`src/rtl/uart_rx_core_if.sv`:
```
// Byte handshake between uart_rx_core (master) and its consumer (slave).
interface uart_rx_core_if;
    logic [7:0] rxdata;
    logic       rx_valid;
    logic       rx_ready;

    modport master (output rxdata, output rx_valid, input rx_ready);
    modport slave  (input rxdata, input rx_valid, output rx_ready);
endinterface

```
`src/rtl/uart_rx_core.sv`:
```
// 8N1 serial receiver with one-entry holding register, rts flow control and error pulses.
// Define UART_RX_PARITY_EN to receive 8E1 frames (extra even-parity bit before the stop bit).
module uart_rx_core #(
    parameter int BIT_CLK = 8
) (
    input  logic                  clk,
    input  logic                  rst_n,
    input  logic                  rxd,
    uart_rx_core_if.master        bus,
    output logic                  rts,
    output logic                  frame_err,
    output logic                  overrun
);

    localparam int CW = $clog2(BIT_CLK);
    localparam logic [CW-1:0] CNT_ZERO = {CW{1'b0}};
    localparam logic [CW-1:0] CNT_ONE  = CW'(1);
    localparam logic [CW-1:0] HALF_M1  = CW'(BIT_CLK / 2 - 1);
    localparam logic [CW-1:0] FULL_M1  = CW'(BIT_CLK - 1);

    typedef enum logic [2:0] {
        IDLE      = 3'd0,
        START     = 3'd1,
        DATA      = 3'd2,
        STOP      = 3'd3,
`ifdef UART_RX_PARITY_EN
        PARITY    = 3'd5,
`endif
        WAIT_IDLE = 3'd4
    } state_t;

`ifdef UART_RX_PARITY_EN
    localparam state_t AFTER_DATA = PARITY;

    function automatic logic even_par(input logic [7:0] d);
        return ^d;
    endfunction
`else
    localparam state_t AFTER_DATA = STOP;
`endif

    logic          sync1_r;
    logic          rxs_r;
    state_t        state_r, state_s;
    logic [CW-1:0] cnt_r, cnt_s;
    logic [2:0]    bit_r, bit_s;
    logic [7:0]    shift_r, shift_s;
    logic          good_s;
    logic          ferr_s;
`ifdef UART_RX_PARITY_EN
    logic          par_err_r, par_err_s;
`endif

    logic [7:0]    rxdata_r;
    logic          rx_valid_r;
    logic          rts_r;
    logic          frame_err_r;
    logic          overrun_r;

    // Two-flop synchronizer for the asynchronous serial line (idles high).
    always_ff @(posedge clk or negedge rst_n) begin
        if (!rst_n) begin
            sync1_r <= 1'b1;
            rxs_r   <= 1'b1;
        end else begin
            sync1_r <= rxd;
            rxs_r   <= sync1_r;
        end
    end

    // Frame FSM state, bit timing and shift register.
    always_ff @(posedge clk or negedge rst_n) begin
        if (!rst_n) begin
            state_r   <= IDLE;
            cnt_r     <= CNT_ZERO;
            bit_r     <= 3'd0;
            shift_r   <= 8'h00;
`ifdef UART_RX_PARITY_EN
            par_err_r <= 1'b0;
`endif
        end else begin
            state_r   <= state_s;
            cnt_r     <= cnt_s;
            bit_r     <= bit_s;
            shift_r   <= shift_s;
`ifdef UART_RX_PARITY_EN
            par_err_r <= par_err_s;
`endif
        end
    end

    // Next-state logic; the counter free-runs and is cleared at every sample point.
    always_comb begin
        state_s = state_r;
        cnt_s   = cnt_r + CNT_ONE;
        bit_s   = bit_r;
        shift_s = shift_r;
        good_s  = 1'b0;
        ferr_s  = 1'b0;
`ifdef UART_RX_PARITY_EN
        par_err_s = par_err_r;
`endif
        case (state_r)
            IDLE: begin
                cnt_s = CNT_ZERO;
`ifdef UART_RX_PARITY_EN
                par_err_s = 1'b0;
`endif
                if (rxs_r == 1'b0) state_s = START;
                else               state_s = IDLE;
            end
            START: begin
                if (cnt_r == HALF_M1) begin
                    cnt_s = CNT_ZERO;
                    bit_s = 3'd0;
                    // A start bit that is high again at mid-bit was only a glitch.
                    if (rxs_r == 1'b1) state_s = IDLE;
                    else               state_s = DATA;
                end else begin
                    state_s = START;
                end
            end
            DATA: begin
                if (cnt_r == FULL_M1) begin
                    cnt_s   = CNT_ZERO;
                    shift_s = {rxs_r, shift_r[7:1]};
                    if (bit_r == 3'd7) begin
                        state_s = AFTER_DATA;
                    end else begin
                        bit_s   = bit_r + 3'd1;
                        state_s = DATA;
                    end
                end else begin
                    state_s = DATA;
                end
            end
`ifdef UART_RX_PARITY_EN
            PARITY: begin
                if (cnt_r == FULL_M1) begin
                    cnt_s     = CNT_ZERO;
                    par_err_s = (rxs_r != even_par(shift_r));
                    ferr_s    = par_err_s;
                    state_s   = STOP;
                end else begin
                    state_s = PARITY;
                end
            end
`endif
            STOP: begin
                if (cnt_r == FULL_M1) begin
                    cnt_s = CNT_ZERO;
                    if (rxs_r == 1'b1) begin
`ifdef UART_RX_PARITY_EN
                        good_s = !par_err_r;
`else
                        good_s = 1'b1;
`endif
                        state_s = IDLE;
                    end else begin
                        ferr_s  = 1'b1;
                        state_s = WAIT_IDLE;
                    end
                end else begin
                    state_s = STOP;
                end
            end
            WAIT_IDLE: begin
                cnt_s = CNT_ZERO;
                // A held-low line (break) must return high before a new start is accepted.
                if (rxs_r == 1'b1) state_s = IDLE;
                else               state_s = WAIT_IDLE;
            end
            default: begin
                cnt_s   = CNT_ZERO;
                state_s = IDLE;
            end
        endcase
    end

    // Holding register, handshake, flow control and error pulses.
    always_ff @(posedge clk or negedge rst_n) begin
        if (!rst_n) begin
            rxdata_r    <= 8'h00;
            rx_valid_r  <= 1'b0;
            rts_r       <= 1'b1;
            frame_err_r <= 1'b0;
            overrun_r   <= 1'b0;
        end else begin
            rts_r       <= !rx_valid_r;
            frame_err_r <= ferr_s;
            overrun_r   <= good_s && rx_valid_r && !bus.rx_ready;
            if (good_s && (!rx_valid_r || bus.rx_ready)) begin
                rxdata_r   <= shift_r;
                rx_valid_r <= 1'b1;
            end else if (rx_valid_r && bus.rx_ready) begin
                rx_valid_r <= 1'b0;
            end else begin
                rx_valid_r <= rx_valid_r;
            end
        end
    end

    assign bus.rxdata   = rxdata_r;
    assign bus.rx_valid = rx_valid_r;
    assign rts          = rts_r;
    assign frame_err    = frame_err_r;
    assign overrun      = overrun_r;

endmodule

```
`src/flat_wrapper.sv`:
```
// flat-port wrapper written by rule: the top's interface ports become plain ports
module uart_rx_core_flat 
#(
    parameter int BIT_CLK = 8
)
  (clk, rst_n, rxd, rts, frame_err, overrun, bus_rxdata, bus_rx_valid, bus_rx_ready);
  uart_rx_core_if bus_i ();
  input  logic clk;
  input  logic rst_n;
  input  logic rxd;
  output logic rts;
  output logic frame_err;
  output logic overrun;
  output wire logic [$bits(bus_i.rxdata)-1:0] bus_rxdata;
  output wire logic [$bits(bus_i.rx_valid)-1:0] bus_rx_valid;
  input wire logic [$bits(bus_i.rx_ready)-1:0] bus_rx_ready;
  assign bus_rxdata = bus_i.rxdata;
  assign bus_rx_valid = bus_i.rx_valid;
  assign bus_i.rx_ready = bus_rx_ready;
  uart_rx_core #(.BIT_CLK(BIT_CLK)) u_core (.clk(clk), .rst_n(rst_n), .rxd(rxd), .bus(bus_i), .rts(rts), .frame_err(frame_err), .overrun(overrun));
endmodule
```
`config.mk`:
```
export PLATFORM = asap7
export DESIGN_NAME = uart_rx_core_flat
export DESIGN_NICKNAME = d
export VERILOG_FILES = /design/src/rtl/uart_rx_core_if.sv /design/src/rtl/uart_rx_core.sv /design/src/flat_wrapper.sv
export SDC_FILE = /design/constraint.sdc
export NUM_CORES = 1
export LEC_CHECK = 0
export ABC_CLOCK_PERIOD_IN_PS = 230
export BUFFER_PORTS_ARGS = -buffer_cell BUFx2_ASAP7_75t_R
export CAP_MARGIN = 30
export CORE_MARGIN = 1
export CORE_UTILIZATION = 60
export CORNER = BC
export CTS_BUF_LIST = BUFx8_ASAP7_75t_R
export DETAILED_ROUTE_END_ITERATION = 12
export PLACE_DENSITY = 0.85
export SYNTH_ARGS = -nofsm -noshare
export SYNTH_HDL_FRONTEND = slang
export SYNTH_SLANG_ARGS = --single-unit
```
`constraint.sdc`:
```
# times in ps, capacitances in fF
create_clock -name clk -period 230 [get_ports clk]
set_clock_uncertainty 15 [all_clocks]
set_input_delay 11.5 -clock clk [delete_from_list [all_inputs] [get_ports clk]]
set_output_delay 11.5 -clock clk [all_outputs]
set_load 2 [all_outputs]
```
==> results of run 1 <==
==> power by group <==
| part | internal, mW | switching, mW |
|---|---|---|
| Combinational | 0.110 | 0.110 |
| Clock | 0.101 | 0.0708 |
| Sequential | 0.218 | 0.0328 |
==> through the flow <==
step | hold WS, ps | utilization, % | power, mW | setup slack, ps | instance area, sq um
final | 2.77 | 79.4 | 0.643 | 22.3 | 26.8
after global routing | 3.98 | 79.4 | 0.661 | 17.1 | 26.8
after CTS | 2.50 | 79.4 | 0.643 | 23.1 | 26.8
after detailed placement | -2.39 | 73.8 | 0.468 | 25.2 | 24.9
after global placement | -2.32 | 73.8 | 0.464 | 30.1 | 24.9
after floorplan | -29.3 | - | 0.428 | 34.1 | 22.8
==> registers in the layout, indices dropped and copies added (netlist names) <==
register,cells
u_core.cnt_r,3
u_core.rts,1
u_core.overrun,1
u_core.bus.rx_valid,1
u_core.state_r,3
u_core.rxs_r,1
u_core.shift_r,8
u_core.bit_r,3
u_core.sync1_r,1
u_core.frame_err,1
u_core.bus.rxdata,8
==> metal layers <==
metal | global-route usage (%) | wire [microns]
M4 | 3.11 | 32
M6 | 0 | 0
M3 | 13.7 | 171
M5 | 2.79 | 11
M2 | 16.9 | 126
M7 | 0 | 0
==> synth_stat cells <==
master       number
OR3x2             1
AO21x2            1
OR5x1             2
INVx1            23
AO21x1            2
AO22x2            1
AOI211x1          1
NOR2x1            6
NOR3x1            1
AO22x1            2
AND4x1            3
AO32x1            2
AND2x2            9
OR3x1             4
OAI21x1           1
AND3x1            4
OR4x1             1
DFFASRHQNx1      31
AOI21x1          16
OA211x2           2
NAND2x1           2
TIEHIx1           1
BUFx6f            3
XOR2x2            1
OR2x2             1
OA21x2           10
AND5x1            1
BUFx2             3
BUFx4f            1
AND4x2            1
==> area by class of cell <==
class	count	area, sq um
tap	42	1.22
tie	31	1.36
sequential	31	11.8
clock inverter	3	0.146
clock buffer	5	0.875
inverter	23	1.01
timing repair buffer	33	2.49
multi-input combinational	75	7.90
fill	168	6.93
==> how the worst min path moves through the flow <==
stage            startpoint                  endpoint  slack (ps)  cells past startpoint
6_report       bus_rx_ready  u_core.overrun$_DFF_PN0_           3                      5
5_1_grt        bus_rx_ready  u_core.overrun$_DFF_PN0_           4                      5
4_1_cts        bus_rx_ready  u_core.overrun$_DFF_PN0_           2                      5
3_5_place_dp            rxd  u_core.sync1_r$_DFF_PN1_          -2                      1
3_3_place_gp            rxd  u_core.sync1_r$_DFF_PN1_          -2                      1
2_1_floorplan         rst_n      u_core.rts$_DFF_PN1_         -29                      0
==> placed cells by master, fill, tap and decap left out, drive strengths merged, types with 2 or more instances in the layout <==
| master | count |
|---|---|
| OR3 | 5 |
| AND2 | 9 |
| AO21 | 3 |
| NOR2 | 6 |
| OA21 | 10 |
| AOI21 | 16 |
| DFFASRHQN | 31 |
| INV | 26 |
| AND4 | 4 |
| AO32 | 2 |
| AND3 | 4 |
| NAND2 | 2 |
| TIEHI | 31 |
| AO22 | 3 |
| BUF | 38 |
| OR5 | 2 |
| OA211 | 2 |
==> worst register-to-register path: cells and delay by family (launching register included) <==
family / cells / stage delay, ps
simple gates: 3 / 131
flops: 1 / 43
compound gates: 1 / 12
==> timing repair <==
item | 4_1_cts | 5_1_grt
hold endpoints to repair | 34 | 0
hold buffers | 12 | 0
gates resized for setup | 0 | 0
==> kinds of logic (layout without fill, tap and decap cells) <==
kind of cell	Yosys count	after routing	synth area share, %
AOI/OAI and AO/OA	38	38	20.2
xor gates and xnor gates	1	1	0.747
DFF	31	31	54.7
buffers and inverters	30	64	8.28
and+or+nand+nor	36	36	15.9
other	1	31	0.204
==> key figures, run 1 <==
Global route
  – GR Util All Layers: between 7 and 8%
  – Largest net degree at the start of global routing: 29
  – Vias in the first global route: about 1300
  – Global-route wire length before repair: around 600 microns
  – Total congestion overflow: 0

Route
  – Drt wl/cell: between 1 and 1.5 microns
  – Final wirelength: ~340 microns
  – Via-to-Cell Ratio: slightly below 6
  – First-pass detailed-route iteration total: 2
  – Vias: 1438
  – DR DRC count: 0
  – Final ANT Viol Nets: 0
  – Detailed router's first-iteration violation count: 36

STA
  – Setup TNS Final: 0 ps
  – Fmax achieved: just under 5000 MHz
  – Max-slew violations: 0
  – Relative slew slack: between 70% and 80%
  – Finish-stage setup viols: 0
  – Final Hold Violating Endpoints: 0
  – Min Clock Period, post-route: a little over 200 ps
  – RSZ-0062 raised after global routing: no
  – Worst Tran Pin Value: about 87 ps
  – Final Cycle Share: between 90% and 100%

Power
  – Peak supply drop: 6.45 mV
  – Pleak: roughly 14 nW
  – Pwr Density: 24000 mW/mm^2

Die
  – Effective utilization at floorplan: a little under two thirds
  – Die width: approximately 8.0 microns
  – CORE AREA: around 34 sq um
  – Num ports: 16
  – Row count: 21
  – DIE AREA: 63.7 sq um
  – Die H: 7.98 microns

Place
  – Post-DP HPWL: between 200 and 300 microns
  – Post-Place Cells: 223
  – Input/output buffers: 15
  – GP Congestion: between 0.5 and 0.6

Layout
  – Nets: 204
  – Share of post-route cells with drive strength above 1: 32.8%
  – Inserted Diodes: 0
  – Post-Layout Cell Count: between 200 and 250
  – P&R area growth vs syn: 24.6%

Synth
  – Post-Synthesis Cells: 137
  – Sequential share of the synthesized area: between 50% and 60%
  – Largest area contributor in the synthesized netlist: DFFASRHQNx1
  – Mapped cell area: between 20 and 25 sq um
  – Seq cells post-synth: 31
  – Synth top area cells: DFFASRHQNx1 (55%), AOI21x1 (8.7%), OA21x2 (4.8%), INVx1 (4.7%), AND2x2 (3.7%)
  – Syn_area_per_cell: ~0.16 sq um
  – Post-synth top area share: 54.7%
  – Yosys cell types: 30
  – Synth Warn #: 1

Worst setup path
  – Reg2reg path depth: 4
  – Worst path arrival time: approximately 220 ps
  – Worst flop-to-flop path endpoint: u_core.bus.rxdata[2]$_DFFE_PN0P_
  – Worst-path cell chain: OR3x2, OR5x1, NOR2x1, AOI21x1
  – Worst setup path end: u_core.bus.rxdata[2]$_DFFE_PN0P_
  – CP Launch Type: register
  – Critical Path End Type: register
  – Crit path max fanout: 11
  – CP max stage cell: OR5x1
  – WP buf/inv: 0
  – Delay-heaviest family, CP: simple AND/OR/NAND/NOR gates
  – Origin of the worst setup path: u_core.cnt_r[1]$_DFF_PN0_
  – WP depth: 4
  – Setup Crit Path Kind: reg2reg
  – Reg2Reg Setup Slack: ~22 ps
  – Worst path max stage delay: a little under 60 ps
  – Worst EP required: between 200 and 250 ps
  – RR Startpoint: u_core.cnt_r[1]$_DFF_PN0_

CTS
  – Root buffer cell: BUFx8
  – CTS tree: built
  – Clk Latency, worst-skew pair: ~36 ps
  – Clock Sinks: 31
  – Post-CTS Repair Setup Buffers: 0
  – H-tree depth: 2
  – Clock Tree Buf Depth: 2
  – CTS clock-pin slew for the worst setup and hold paths: 11 ps
  – Num CTS Buffers: 5

Status
  – Status: finished, final reports clean

Flow run
  – Max-cap violation count: 0

Hold path
  – Min-delay worst type: in2reg
Note: power is estimated with default switching activity, not from simulation.
==> run 2, diff against run 1 <==
--- a/config.mk
+++ b/config.mk
@@ -9,11 +9,11 @@
 export BUFFER_PORTS_ARGS = -buffer_cell BUFx2_ASAP7_75t_R
 export CAP_MARGIN = 30
 export CORE_MARGIN = 1
-export CORE_UTILIZATION = 60
+export CORE_UTILIZATION = 46
 export CORNER = BC
 export CTS_BUF_LIST = BUFx8_ASAP7_75t_R
 export DETAILED_ROUTE_END_ITERATION = 12
-export PLACE_DENSITY = 0.85
+export PLACE_DENSITY = 0.78
 export SYNTH_ARGS = -nofsm -noshare
 export SYNTH_HDL_FRONTEND = slang
 export SYNTH_SLANG_ARGS = --single-unit
==> run 2 against run 1 <==
Register-to-register slack about the same. Combinational power is essentially flat. Via count grew 0.28%. Worst setup slack better by 0.22 ps. Sequential cell count is the same. Non-clock buffer count unchanged. Core utilization shrank 20 points. Wire length is 2.3% higher. Die area up 22%. Sequential power barely moved. Global-route usage shrank 1.4 points. Largest cell class unchanged. Largest power group unchanged.
==> key figures, run 2 (synthesized netlist as in run 1, its figures left out) <==
Layout
  – Most used cells in the layout excluding fill and tap cells: DFFASRHQNx1 (31), TIEHIx1 (31), BUFx2 (27)
  – Share of post-route cells with drive strength above 1: between 30 and 40%
  – Nets: between 200 and 250
  – FF/Latch Area: around 12 sq um
  – Final Core Density: slightly below 60%
  – P&R area growth vs syn: 26.4%
  – Multi-input logic area: just under 8 sq um
  – Fill count: ~250
  – Inserted Diodes: 0

Place
  – Post-DP HPWL: approximately 250 microns
  – GP Congestion: ~0.52
  – Dpl ws: between 20 and 30 ps
  – Input/output buffers: 15

Route
  – M3 WL post-DR: between 150 and 200 microns
  – Final wirelength: about 350 microns
  – DR DRC count: 0
  – Routed wl M4: between 30 and 40 microns
  – Detailed router's first-iteration violation count: 39
  – Vias: about 1400
  – Wire length on M2: ~130 microns
  – Drt wl/cell: around 1.4 microns
  – Final ANT Viol Nets: 0
  – First-pass detailed-route iteration total: 2
  – Via-to-Cell Ratio: approximately 5.7

Global route
  – Vias in the first global route: 1318
  – GR Util All Layers: between 5 and 6%
  – Largest net degree at the start of global routing: 29
  – Global-route wire length before repair: about 590 microns
  – Total congestion overflow: 0

CTS
  – CTS tree: built
  – Clock Tree Buf Depth: 2
  – CTS clock-pin slew for the worst setup and hold paths: roughly 11 ps
  – Num CTS Buffers: 5
  – Clock Sinks: 31
  – Clk Latency, worst-skew pair: 36 ps
  – H-tree depth: 2
  – Root buffer cell: BUFx8

STA
  – Max-slew violations: 0
  – Relative slew slack: 72.2%
  – Setup TNS Final: 0 ps
  – Final Hold Violating Endpoints: 0
  – Fmax achieved: 4820 MHz
  – Final Cycle Share: about 90%
  – Worst setup margin: between 20 and 25 ps
  – Worst Tran Pin Value: around 90 ps
  – RSZ-0062 raised after global routing: no
  – Finish-stage setup viols: 0
  – Min Clock Period, post-route: roughly 210 ps

Worst setup path
  – CP max stage cell: OR5x1
  – Crit path max fanout: 11
  – Critical Path End Type: register
  – Worst EP required: 244 ps
  – Setup Crit Path Kind: reg2reg
  – WP buf/inv: 0
  – Worst path arrival time: around 220 ps
  – Delay-heaviest family, CP: simple AND/OR/NAND/NOR gates
  – Worst path max stage delay: 58 ps
  – CP Launch Type: register
  – Worst-path cell chain: OR3x2, OR5x1, NOR2x1, AOI21x1

Power
  – Power Total: between 0.6 and 0.7 mW
  – Pwr Density: 24500 mW/mm^2
  – Peak supply drop: around 4.3 mV
  – Pleak: around 14 nW

Die
  – CORE AREA: around 46 sq um
  – DIE AREA: ~80 sq um
  – Row count: 25
  – Num ports: 16
  – Die H: roughly 8.8 microns
  – Effective utilization at floorplan: 46.8%
  – Die width: around 8.8 microns

Hold path
  – Min-delay worst type: in2reg

Status
  – Status: finished, final reports clean

Flow run
  – Max-cap violation count: 0
-- run 2: cell count changes in the layout (fill, tap and decap cells not counted) --
cell	delta
BUFx8	+1
INVx1	-2
INVx3	+1
-- run 2: cell type report --
type                    instances  share of cell area, %
clock buffers                   6                   3.87
clock inverters                 2                  0.483
inverters                      23                   3.71
multi-input cells              75                   29.1
flip-flops and latches         31                   43.3
well taps                      50                   5.37
tie cells                      31                   4.99
repair buffers                 33                   9.18
-- run 2: stage by stage --
stage | hold WS [ps] | cell area, sq um | std cells
floorplan | -29.3 | 22.8 | 167
global placement | -2.43 | 25.1 | 231
detailed placement | -2.38 | 25.1 | 231
CTS | 1.85 | 27.1 | 251
global route | 2.72 | 27.1 | 251
finish | 2.05 | 27.1 | 251
-- run 2: what timing repair did --
item	CTS	global route
hold buffers	12	0
endpoints found under the hold margin	34	0
resized for setup	0	0
setup buffers	0	0
-- run 2: worst paths after layout --
path	from	end	slack, ps	cells past startpoint
hold reg to reg	u_core.sync1_r$_DFF_PN1_	u_core.rxs_r$_DFF_PN1_	17	1
setup reg to reg	u_core.cnt_r[2]$_DFF_PN0_	u_core.bus.rxdata[4]$_DFFE_PN0P_	23	4
hold / removal	bus_rx_ready	u_core.overrun$_DFF_PN0_	2	5
max in group asynchronous	rst_n	u_core.shift_r[3]$_DFFE_PN0P_	160	5
setup / recovery	u_core.cnt_r[2]$_DFF_PN0_	u_core.bus.rxdata[4]$_DFFE_PN0P_	23	4
min in group asynchronous	rst_n	u_core.sync1_r$_DFF_PN1_	6	5
-- run 2: worst reg2reg max path, stage delays in order (launching register included) --
cell	delay, ps
DFFASRHQNx1	42
OR3x2	29
OR5x1	58
NOR2x1	44
AOI21x1	13
-- run 2: routing by layer --
layer | GRT usage, % | vias to the layer above | share of wire (%)
M5 | 1.90 | 0 | 2.0
M2 | 13.0 | 802 | 36
M3 | 11.8 | 78 | 51
M7 | 0 | - | 0
M4 | 2.61 | 11 | 11
M1 | - | 551 | -
M6 | 0 | 0 | 0
-- run 2: power breakdown --
part | switching, mW | internal, mW
Sequential | 0.0331 | 0.218
Clock | 0.0755 | 0.121
Combinational | 0.108 | 0.110
==> run 3, diff against run 2 <==
--- a/config.mk
+++ b/config.mk
@@ -5,6 +5,7 @@
 export SDC_FILE = /design/constraint.sdc
 export NUM_CORES = 1
 export LEC_CHECK = 0
+export ABC_AREA = 1
 export ABC_CLOCK_PERIOD_IN_PS = 230
 export BUFFER_PORTS_ARGS = -buffer_cell BUFx2_ASAP7_75t_R
 export CAP_MARGIN = 30
==> run 3 against run 2 <==
Non-clock buffer count down 8. Global-route usage fell by 0.18 points. Worst setup slack gained 17 ps. Sequential cell count did not move. Register-to-register slack better by 17 ps. Final cell count is 7.6% higher. Core utilization down 0.41 points. Combinational power is 6% higher. Clock power decreased by 5%. Critical path type unchanged.
==> key figures, run 3 <==
Place
  – Post-DP HPWL: 252 microns
  – DP Area: roughly 28 sq um
  – Input/output buffers: 15
  – GP Congestion: 0.516

Power
  – Pwr Density: ~23000 mW/mm^2
  – Pleak: 13.1 nW
  – Peak supply drop: 4.71 mV

Worst setup path
  – Reg2Reg Setup Slack: roughly 40 ps
  – Worst flop-to-flop path endpoint: u_core.bus.rxdata[5]$_DFFE_PN0P_
  – Worst-path cell chain: INVx3, NOR3x1, NAND3x2, NOR3x1, NOR2x1
  – CP max stage cell: DFFASRHQNx1
  – Origin of the worst setup path: u_core.state_r[2]$_DFF_PN0_
  – Critical Path End Type: register
  – Reg2reg path depth: 5
  – RR Startpoint: u_core.state_r[2]$_DFF_PN0_
  – Worst path arrival time: between 150 and 200 ps
  – Setup Crit Path Kind: reg2reg
  – CP Launch Type: register
  – Most used cell along the critical path: NOR3x1
  – Worst path max stage delay: 59 ps
  – Worst EP required: between 200 and 250 ps
  – Crit path max fanout: 10

Die
  – Die H: roughly 9.2 microns
  – Row count: 26
  – Effective utilization at floorplan: a little under half
  – DIE AREA: roughly 85 sq um
  – Die width: 9.22 microns
  – CORE AREA: just over 50 sq um
  – Num ports: 16

Layout
  – Inserted Diodes: 0
  – Nets: between 200 and 250
  – Most used cells in the layout excluding fill and tap cells: INVx1 (31), DFFASRHQNx1 (31), TIEHIx1 (31)
  – Share of post-route cells with drive strength above 1: 22.5%
  – Final Instance Area: 29.6 sq um
  – P&R area growth vs syn: 23.4%
  – Final Core Density: between 50% and 60%

STA
  – Relative slew slack: between 70 and 80%
  – Max-slew violations: 0
  – Finish-stage setup viols: 0
  – Min Clock Period, post-route: around 190 ps
  – Final Hold Violating Endpoints: 0
  – Fmax achieved: 5260 MHz
  – Worst Tran Pin Value: 89.0 ps
  – Final Cycle Share: 82.6%
  – RSZ-0062 raised after global routing: no
  – Setup TNS Final: 0 ps

Route
  – Final ANT Viol Nets: 0
  – Detailed router's first-iteration violation count: 36
  – DR DRC count: 0
  – Via-to-Cell Ratio: around 5.4
  – First-pass detailed-route iteration total: 3
  – Vias: between 1000 and 1500
  – Final wirelength: roughly 350 microns
  – Drt wl/cell: ~1.3 microns

Global route
  – Largest net degree at the start of global routing: 29
  – Vias in the first global route: between 1000 and 1500
  – GR Util All Layers: just under 6%
  – Total congestion overflow: 0
  – Global-route wire length before repair: 621 microns

Synth
  – Syn_area_per_cell: between 0.15 and 0.2 sq um
  – Synth Warn #: 1
  – Top cells by count, synth: DFFASRHQNx1 (31), INVx1 (31), NOR2x1 (20)
  – Post-synth top area share: between 40% and 50%
  – Yosys cell types: 24
  – Share of synthesized registers carrying an async set or reset: 100%
  – Largest area contributor in the synthesized netlist: DFFASRHQNx1
  – Sequential share of the synthesized area: ~49%
  – Mapped cell area: ~24 sq um
  – Primary FF master, synth: DFFASRHQNx1
  – Post-Synthesis Cells: around 160
  – Seq cells post-synth: 31
  – Synth top area cells: DFFASRHQNx1 (49%), NOR3x1 (8.7%), NOR2x1 (7.3%), INVx1 (5.7%), AOI21x1 (4.9%)

CTS
  – Clock Sinks: 31
  – Clock Tree Buf Depth: 2
  – Clk Latency, worst-skew pair: 35 ps
  – Num CTS Buffers: 5
  – Root buffer cell: BUFx8
  – H-tree depth: 2
  – CTS clock-pin slew for the worst setup and hold paths: just under 10 ps
  – CTS-repair resized insts: 0
  – CTS tree: built

Flow run
  – Max-cap violation count: 0

Hold path
  – Min-delay worst type: in2async

Status
  – Status: finished, final reports clean
-- run 3: worst max-delay path by stage --
stage,cells after the start,slack (ps),to
finish,5,40,u_core.bus.rxdata[5]$_DFFE_PN0P_
global route,5,34,u_core.bus.rxdata[2]$_DFFE_PN0P_
CTS,5,41,u_core.bus.rxdata[6]$_DFFE_PN0P_
floorplan,5,50,u_core.bus.rxdata[0]$_DFFE_PN0P_
detailed placement,5,42,u_core.bus.rxdata[6]$_DFFE_PN0P_
global placement,5,44,u_core.bus.rxdata[2]$_DFFE_PN0P_
-- run 3: through the flow --
step / instances / setup slack, ps / hold slack [ps] / power (mW)
after detailed placement: 253 / 42.1 / -2.37 / 0.478
after global placement: 253 / 44.0 / -2.45 / 0.475
after CTS: 270 / 40.6 / 5.78 / 0.670
final: 270 / 39.9 / 5.99 / 0.667
after global routing: 270 / 33.7 / 7.29 / 0.689
after floorplan: 187 / 50.1 / -29.3 / 0.437
-- run 3: what timing repair did --
action,4_1_cts,5_1_grt
endpoints found under the hold margin,40,0
hold buffers,10,0
setup buffers,0,0
-- run 3: per-layer routing --
layer  up-vias  track usage (%)  wire (microns)
M1         577                -               -
M2         807             13.6             141
M3          62             10.6             174
M4          16             1.33              21
M5           0             3.08              14
M6           0                0               0
M7           -                0               0
-- run 3: cell type report --
cell class                 instances  area [sq um]
multi-input combinational         90          10.5
inverter                          34          1.55
tie                               31          1.36
clock inverter                     1        0.0583
timing repair buffer              25          1.82
clock buffer                       6          1.05
tap                               52          1.52
sequential                        31          11.8
fill                             252          20.8
-- run 3: worst max-delay path, delay by kind of cell (launching register included) --
kind	cells	cell delay [ps]
simple gates	4	84
flops	1	59
buf+inv	1	15
-- run 3: cell families after synthesis --
logic type                synth area share [%]
AOI/OAI and AO/OA                         13.3
and+or+nand+nor                           29.8
other                                    0.182
xor gates and xnor gates                 0.669
buffers and inverters                     7.05
DFF                                       49.0
-- run 3: where the power goes --
group	switching (mW)	internal [mW]
registers	0.0488	0.198
clock network	0.0695	0.119
logic	0.139	0.0927
